==> config.mk <==
export PLATFORM = ihp-sg13g2
export DESIGN_NAME = if_fetch_unit
export DESIGN_NICKNAME = d
export VERILOG_FILES = /design/src/rtl/riscv_pkg.sv /design/src/rtl/fetch_fifo.sv /design/src/rtl/if_fetch_unit.sv
export SDC_FILE = /design/constraint.sdc
export NUM_CORES = 1
export LEC_CHECK = 0
export BUFFER_PORTS_ARGS = -buffer_cell sg13g2_buf_2
export CORE_UTILIZATION = 32
export DETAILED_ROUTE_END_ITERATION = 10
export GPL_ROUTABILITY_DRIVEN = 0
export PLACE_DENSITY = 0.6
export SYNTH_ARGS = -nofsm -noshare
export SYNTH_HDL_FRONTEND = slang
export SYNTH_SLANG_ARGS = --single-unit
==> constraint.sdc <==
create_clock -name clock -period 2.69 [get_ports clock]
set_input_delay 0.269 -clock clock [delete_from_list [all_inputs] [get_ports clock]]
set_output_delay 0.269 -clock clock [all_outputs]
set_load 0.02 [all_outputs]
==> src/rtl/riscv_pkg.sv <==
// Shared fetch-stage types and defaults.
// Latency: n/a (declarations only).
// Backpressure: n/a.
package riscv_pkg;

   localparam int          XLEN_DEFAULT     = 32;
   localparam logic [31:0] RESET_PC_DEFAULT = 32'h0000_0000;
   localparam int          INSTR_BYTES      = 4;

   // IDLE: nothing outstanding; WAIT: one request outstanding whose data is wanted;
   // DISCARD: one request outstanding whose data must be thrown away.
   typedef enum logic [1:0] {
      IDLE    = 2'd0,
      WAIT    = 2'd1,
      DISCARD = 2'd2
   } fetch_state_e;

endpackage

==> src/rtl/fetch_fifo.sv <==
// Synchronous FIFO holding {instr, pc} prefetch entries.
// Latency: a push is visible on rdata_o/count_o the cycle after it is written.
// Backpressure: none internally; the owner guarantees a push never meets a full FIFO
//   unless a pop happens in the same cycle. flush_i overrides push_i and pop_i.
// Ports: clk_i/rst_ni clock and async active-low reset; push_i/wdata_i write side;
//   pop_i read side; flush_i empties the FIFO; rdata_o head entry; count_o occupancy.
module fetch_fifo #(
   parameter int WIDTH = 64,
   parameter int DEPTH = 2,
   localparam int AW   = (DEPTH > 1) ? $clog2(DEPTH) : 1,
   localparam int CW   = $clog2(DEPTH + 1)
) (
   input  logic             clk_i,
   input  logic             rst_ni,
   input  logic             push_i,
   input  logic [WIDTH-1:0] wdata_i,
   input  logic             pop_i,
   input  logic             flush_i,
   output logic [WIDTH-1:0] rdata_o,
   output logic [CW-1:0]    count_o
);

   logic [WIDTH-1:0] mem_q [DEPTH];
   logic [AW-1:0]    wr_ptr_q, rd_ptr_q;
   logic [CW-1:0]    count_q;
   logic             do_push, do_pop;

   assign do_pop  = pop_i && (count_q != '0);
   // A full FIFO still accepts a push when the head leaves in the same cycle.
   assign do_push = push_i && ((count_q != CW'(DEPTH)) || do_pop);

   always_ff @(posedge clk_i or negedge rst_ni) begin
      if (!rst_ni) begin
         wr_ptr_q <= '0;
         rd_ptr_q <= '0;
         count_q  <= '0;
      end else if (flush_i) begin
         wr_ptr_q <= '0;
         rd_ptr_q <= '0;
         count_q  <= '0;
      end else begin
         if (do_push) wr_ptr_q <= wr_ptr_q + AW'(1);
         if (do_pop)  rd_ptr_q <= rd_ptr_q + AW'(1);
         count_q <= count_q + CW'(do_push) - CW'(do_pop);
      end
   end

   // Storage needs no reset: count_q gates every use of the contents.
   always_ff @(posedge clk_i) begin
      if (do_push && !flush_i) mem_q[wr_ptr_q] <= wdata_i;
   end

   assign rdata_o = mem_q[rd_ptr_q];
   assign count_o = count_q;

endmodule

==> src/rtl/if_fetch_unit.sv <==
// Instruction fetch: generates PC, issues single-outstanding imem reads, buffers words for IF/ID.
// Latency: request accepted in cycle T, response in T+1, instr_valid in T+2 (no bypass).
// Backpressure: stall holds the FIFO head; requests only issue while the FIFO has a free credit.
// Ports: clock/reset (async active-low); imem_req_* request channel (valid/ready, addr);
//   imem_rsp_* in-order responses; redirect_* flush and restart from a new pc;
//   stall from hazard unit; instr/npc/instr_valid towards IF/ID.
module if_fetch_unit
   import riscv_pkg::*;
#(
   parameter int              XLEN       = XLEN_DEFAULT,
   parameter logic [XLEN-1:0] RESET_PC   = XLEN'(RESET_PC_DEFAULT),
   parameter int              FIFO_DEPTH = 2
) (
   input  logic            clock,
   input  logic            reset,
   output logic            imem_req_valid,
   input  logic            imem_req_ready,
   output logic [XLEN-1:0] imem_req_addr,
   input  logic            imem_rsp_valid,
   input  logic [XLEN-1:0] imem_rsp_data,
   input  logic            redirect_valid,
   input  logic [XLEN-1:0] redirect_pc,
   input  logic            stall,
   output logic [XLEN-1:0] instr,
   output logic [XLEN-1:0] npc,
   output logic            instr_valid
);

   localparam int              CW      = $clog2(FIFO_DEPTH + 1);
   localparam logic [CW-1:0]   DEPTH_C = CW'(FIFO_DEPTH);
   localparam logic [XLEN-1:0] STEP    = XLEN'(INSTR_BYTES);

   fetch_state_e    state_q, state_d;
   logic [XLEN-1:0] pc_q, pc_d;
   logic [XLEN-1:0] req_addr_q, req_addr_d;   // address of the outstanding request
   logic            run_q;                    // keeps the request channel quiet for one cycle after reset

   logic            req_vld;
   logic            fifo_push, fifo_pop, fifo_flush, fifo_nonempty;
   logic [2*XLEN-1:0] fifo_head;
   logic [CW-1:0]   fifo_count;
   logic [CW:0]     count_after;

   assign fifo_nonempty = (fifo_count != '0);
   assign fifo_pop      = fifo_nonempty && !stall;
   assign fifo_flush    = redirect_valid;
   // Occupancy after this cycle's response is written and the head (maybe) leaves.
   assign count_after   = {1'b0, fifo_count} + (CW+1)'(1) - (CW+1)'(fifo_pop);

   always_comb begin
      state_d    = state_q;
      pc_d       = pc_q;
      req_addr_d = req_addr_q;
      req_vld    = 1'b0;
      fifo_push  = 1'b0;

      if (redirect_valid) begin
         // Low address bits are forced to zero by masking with ~(INSTR_BYTES-1).
         pc_d = redirect_pc & ~(STEP - XLEN'(1));
         // A request still in flight must have its data dropped when it finally returns.
         if ((state_q != IDLE) && !imem_rsp_valid) state_d = DISCARD;
         else                                      state_d = IDLE;
      end else begin
         case (state_q)
            IDLE: begin
               if (run_q && (fifo_count < DEPTH_C)) req_vld = 1'b1;
            end
            WAIT: begin
               if (imem_rsp_valid) begin
                  fifo_push = 1'b1;
                  state_d   = IDLE;
                  if (count_after < {1'b0, DEPTH_C}) req_vld = 1'b1;
               end
            end
            DISCARD: begin
               if (imem_rsp_valid) state_d = IDLE;
            end
            default: state_d = IDLE;
         endcase

         if (req_vld && imem_req_ready) begin
            state_d    = WAIT;
            req_addr_d = pc_q;
            pc_d       = pc_q + STEP;
         end
      end
   end

   always_ff @(posedge clock or negedge reset) begin
      if (!reset) begin
         state_q    <= IDLE;
         pc_q       <= RESET_PC;
         req_addr_q <= '0;
         run_q      <= 1'b0;
      end else begin
         state_q    <= state_d;
         pc_q       <= pc_d;
         req_addr_q <= req_addr_d;
         run_q      <= 1'b1;
      end
   end

   fetch_fifo #(
      .WIDTH (2*XLEN),
      .DEPTH (FIFO_DEPTH)
   ) u_fifo (
      .clk_i   (clock),
      .rst_ni  (reset),
      .push_i  (fifo_push),
      .wdata_i ({imem_rsp_data, req_addr_q}),
      .pop_i   (fifo_pop),
      .flush_i (fifo_flush),
      .rdata_o (fifo_head),
      .count_o (fifo_count)
   );

   assign imem_req_valid = req_vld;
   assign imem_req_addr  = pc_q;
   assign instr_valid    = fifo_nonempty;
   assign instr          = fifo_nonempty ? fifo_head[2*XLEN-1:XLEN]      : '0;
   assign npc            = fifo_nonempty ? (fifo_head[XLEN-1:0] + STEP)  : '0;

endmodule

# ---- Word-level counts from Yosys, hierarchy flattened
# Memory sizes are Yosys's and may differ from the RTL's.
# Cells that the tools add are included.
dict set report totals {
  register_bits 71
  input_bits 70
  mem_bits_rw 128
  elab_cells 69
  out_inout_bits 98
  memories 1
}
# name words word_bits read_ports rd_clocked_by_memory_dff write_ports line
set mem_list {}
lappend mem_list {u_fifo.mem_q 2 64 1 0 1 fetch_fifo.sv:23} ;# logic [WIDTH-1:0] mem_q [DEPTH];
dict set report op_classes {
  bitwise 1
  n_eq_ne 5
  magnitude_cmp 2
  add_sub_neg 8
  reduce_logical 20
  muxes 25
}
# cell n
set op_table {}
lappend op_table {{two-way mux 32 bit} 4}
lappend op_table {{adder 32 x 3 -> 32 bit, second input constant} 2}
lappend op_table {{two-way mux 1 bit} 14}
lappend op_table {{two-way mux 2 bit} 5}
lappend op_table {{nonzero test 2 bit} 5}
lappend op_table {{logical AND 1 bit} 7}
lappend op_table {{!= test 4 x 1 -> 1 bit, second input constant} 1}
lappend op_table {{one-hot mux 2 bit (2 select lines)} 1}
lappend op_table {{AND reduction 2 bit} 2}
lappend op_table {{adder 2 x 1 -> 3 bit, second input constant} 1}
lappend op_table {{logical NOT 1 bit} 3}
lappend op_table {{< comparator 3 x 2 -> 1 bit, second input constant} 1}
lappend op_table {{!= test 3 bit, second input constant} 1}
lappend op_table {{subtractor 3 x 1 -> 3 bit} 1}
lappend op_table {{adder 1 bit, second input constant} 2}
lappend op_table {{adder 2 x 1 -> 2 bit} 1}
lappend op_table {{equality test 2 x 1 -> 1 bit, second input constant} 1}
lappend op_table {{equality test 2 bit, second input constant} 1}
lappend op_table {{logical NOT 2 bit} 1}
lappend op_table {{< comparator 2 bit, second input constant} 1}
lappend op_table {{!= test 2 bit, second input constant} 1}
lappend op_table {{one-hot mux 1 bit (2 select lines)} 1}
lappend op_table {{OR reduction 2 bit} 1}
lappend op_table {{subtractor 2 x 1 -> 2 bit} 1}
lappend op_table {{2 further kinds} 2}

# ---- Longest topological paths before layout
dict set report logic_depth {
  ltp_word 11
  depth_mapped 10
  depth_no_buf 6
}

# ---- By module
# From an unflattened synthesis, not the netlist that was laid out.
dict set report unflattened {
  cells_unflattened 832
  hier_area_um2 18187.5
}
# mod cells_per_inst seq_area_each_um2 n_inst area_each_um2
set by_module_without_submodules {}
lappend by_module_without_submodules {fetch_fifo 370 6466.5 1 10688.6}
lappend by_module_without_submodules {if_fetch_unit 462 3086.3 1 7498.9}

# ---- Least setup slack after synthesis
# Ideal clock, no wire load.
dict set report synth_timing {
  path_kind {register to output}
  from {reg u_fifo.rd_ptr_q}
  to {out npc[29]}
  arrival_ns 1.315
  required_time_ns 2.421
  path_stages_with_launch 10
  path_buffers 3
  path_slack_ns 1.106
  cell_sequence {dfrbpq_1 buf_8 mux2_1 and2_1 nand4_1 buf_2 buf_4 nor4_1 nor2_1 nor3_1}
}
dict set report synth_via {
  elab_chain_cells 3
}
# item line
set synth_rtl {}
lappend synth_rtl {{start: declaration} fetch_fifo.sv:24} ;# logic [AW-1:0] wr_ptr_q, rd_ptr_q;
lappend synth_rtl {{start signal: assignment} fetch_fifo.sv:43} ;# if (do_pop) rd_ptr_q <= rd_ptr_q + AW'(1);
lappend synth_rtl {{memory read (2 x 64 bit)} --}
lappend synth_rtl {{adder 32 x 3 -> 32 bit} if_fetch_unit.sv:121} ;# assign npc = fifo_nonempty ? (fifo_head[XLEN-1:0] + STEP) : '0;
lappend synth_rtl {{two-way mux 32 bit} if_fetch_unit.sv:121}
lappend synth_rtl {{end: declaration} if_fetch_unit.sv:25} ;# output logic [XLEN-1:0] npc,
# Every way passes these cells.

# ---- Worst setup path after layout
dict set report layout_timing {
  from {reg u_fifo.rd_ptr_q}
  to {out npc[28]}
}
# The elaborated chain is that of the path after synthesis.

==> flow_metrics.env <==
export IMPL_status="finished with violations"
export IMPL_violations="fanout limit"
export IMPL_yosys_area_top_type="dfrbpq_1"
export IMPL_nFillCells=3296
export IMPL_avgSynthCellArea_um2=19.8
export IMPL_ff2ff_path_depth=7
export IMPL_htree_levels=5
export IMPL_synthCells=879
export IMPL_drc=0
export IMPL_cts_sinks=191
export IMPL_fin_tns_setup_ns=0
export IMPL_ys_flop_type="dfrbpq_1"
export IMPL_crit_required_ns=2.42
export IMPL_synth_most_common_cell="dfrbpq_1"
export IMPL_die_h_um=268
export IMPL_grt_pass1_wl_um=51200
export IMPL_vias=6950
export IMPL_taps=0
export IMPL_synth_warnings=1
export IMPL_wl_per_cell_um=27.4
export IMPL_critical_path_class="reg2out"
export IMPL_synthTopCellsByArea="dfrbpq_1 (54%), mux2_1 (17%), nand2_1 (3.9%)"
export IMPL_power_density_nw_per_um2=402
export IMPL_hold_path_cell_count=3
export IMPL_start_kind="register"
export IMPL_p_leak_nw=2150
export IMPL_ys_seq_area_share_pct=53.8
export IMPL_clk_pin_slew_worst_paths_ns=0.03
export IMPL_grt_max_degree=17
export IMPL_die_x_um=268
export IMPL_netlist_area_um2=17400
export IMPL_cts_path_max_buffers=3
export IMPL_drive_above_1_share_pct=18.0
export IMPL_clock_fmax_ghz=0.410
export IMPL_cp_end_kind="output pin"
export IMPL_wirelength_um=33800
export IMPL_dieArea_um2=71900
export IMPL_hold_buffers=0
export IMPL_numCtsBuffers=49
export IMPL_dpl_hpwl_um=26500
export IMPL_grt_overflow=0
export IMPL_fin_skew_ns=0.00844
export IMPL_ys_ff_latch=191
export IMPL_vias_per_cell=5.62
export IMPL_nets=1307
export IMPL_yosys_cell_types_count=35
export IMPL_io_pins=168
export IMPL_fin_crit_ns=2.44
export IMPL_ir_worst_vdd_uv=4450
export IMPL_antenna_found_initial=0
export IMPL_diodes=0
export IMPL_syn_to_final_growth_pct=22.3
export IMPL_multi_input_area_um2=7300
export IMPL_drv_fanout=1
export IMPL_synth_top_cells_by_count="dfrbpq_1 (191), mux2_1 (165), nand2_1 (93)"
export IMPL_final_hold_viol_count=0
export IMPL_dr_pass1_iters=4
export IMPL_grt_util_all_layers_pct=6.14
export IMPL_synth_top_area_share_pct=53.8
export IMPL_fin_crit_sh_pct=90.6
export IMPL_worst_slew_margin_rel_pct=81.7
export IMPL_drt_initial_drc_count=255
export IMPL_cts_root_buf="buf_8"
export IMPL_tightest_slew_ns=0.458
export IMPL_cp_arrival_ns=2.17
export IMPL_cp_max_fo=8
export IMPL_core_um2=53700
export IMPL_hold_ws_ns=0.0555
export IMPL_port_buffers=161
export IMPL_ant_nets=0
export IMPL_rsz0062_at_grt="no"
export IMPL_setup_viol=0
export IMPL_min_path_type="in2reg"
export IMPL_clock_latency_ns=0.37
export IMPL_initial_utilization_pct=32.4
export IMPL_area_sequential_um2=9360
export IMPL_maxCapViolCount=0
export IMPL_cts_tree="built"
export IMPL_grt_pass1_vias=7338
export IMPL_rows=61
export IMPL_slew_viol_final=0
-- through the flow --
step | cells | power, mW | setup WS [ns] | util (%) | area, µm²
after floorplan | 1006 | 5.59 | 1.11 | - | 18300
after global placement | 1182 | 5.91 | 0.582 | 36.7 | 19700
after detailed placement | 1182 | 5.94 | 0.545 | 36.7 | 19700
after CTS | 1232 | 8.62 | 0.119 | 39.5 | 21200
after global routing | 1236 | 8.90 | 0.0352 | 39.6 | 21300
final | 1236 | 8.56 | 0.254 | 39.6 | 21300
-- registers in the layout (all words and copies together) (netlist names) --
name / count
imem_req_addr: 30
req_addr_q: 30
run_q: 1
state_q: 2
u_fifo.count_o: 2
u_fifo.mem_q: 124
u_fifo.rd_ptr_q: 1
u_fifo.wr_ptr_q: 1
-- path summary, 6_finish.rpt --
| kind | start | to | slack (ns) |
|---|---|---|---|
| worst max-delay path | u_fifo.rd_ptr_q$_DFFE_PN0P_ | npc[28] | 0.25 |
| worst min-delay path | redirect_pc[23] | imem_req_addr[23]$_DFFE_PN0P_ | 0.06 |
| worst max register to register | imem_req_addr[2]$_DFFE_PN0P_ | imem_req_addr[24]$_DFFE_PN0P_ | 0.90 |
| worst min register to register | u_fifo.mem_q[0][36]$_DFFE_PP_ | u_fifo.mem_q[0][36]$_DFFE_PP_ | 0.32 |
| max in group asynchronous | reset | imem_req_addr[6]$_DFFE_PN0P_ | 1.93 |
| min in group asynchronous | reset | req_addr_q[24]$_DFFE_PN0P_ | 0.10 |
-- timing repair --
item,in CTS,in global routing
setup endpoints to repair,0,5
setup buffers,0,4
resized for setup,0,2
endpoints found under the hold margin,0,0
-- kinds of logic (layout without fill, tap and decap cells) --
kind of cell / count (synthesis) / after routing / synth area share [%]
buf+inv: 78 / 308 / 4.11
compound gates: 108 / 108 / 5.91
xor+xnor: 55 / 55 / 4.59
other cells: 2 / 129 / 0.0835
flops: 191 / 191 / 53.8
mux: 166 / 166 / 17.3
simple gates: 279 / 279 / 14.1
-- cell type report --
type | instances | share of cell area (%)
repair buffers | 246 | 9.86
flip-flops and latches | 191 | 44.0
inverters | 12 | 0.307
clock buffers | 49 | 7.07
multi-input cells | 608 | 34.3
tie cells | 129 | 4.40
clock inverters | 1 | 0.0256
-- cell usage in the layout (no fill, tap or decap), drive strengths merged --
cell type  count
nor2b         10
inv           13
a221oi         2
dfrbpq       191
tielo          4
or4            1
nor2          39
nand2         93
a22oi          4
and4           5
xnor2         25
or2            1
xor2          30
buf          295
o21ai         47
and2          17
a21o           8
nand4         15
and3           8
nand2b        39
mux2         166
tiehi        125
a21oi         47
nor3          14
nand3b         4
nand3         23
nor4          10
-- power by group --
group | total (mW) | switching [mW] | internal, mW
clock | 2.66 | 0.892 | 1.77
sequential | 4.92 | 0.287 | 4.63
combinational | 0.975 | 0.433 | 0.542
-- worst max-delay path, stage by stage, from the launching register on --
cell and delay, ns:
dfrbpq_1 0.24, buf_1 0.19, nand4_1 0.12, o21ai_1 0.07, buf_2 0.12, nand4_1 0.12
buf_1 0.17, buf_1 0.18, nor4_2 0.21, a221oi_1 0.13, nor3_1 0.12, buf_2 0.14
-- per-layer routing --
metal	global-route usage [%]	routed length, µm
Metal2	13.8	16700
Metal3	11.0	16700
Metal4	0	397
Metal5	0	0
(Power assumes the default switching activity.)
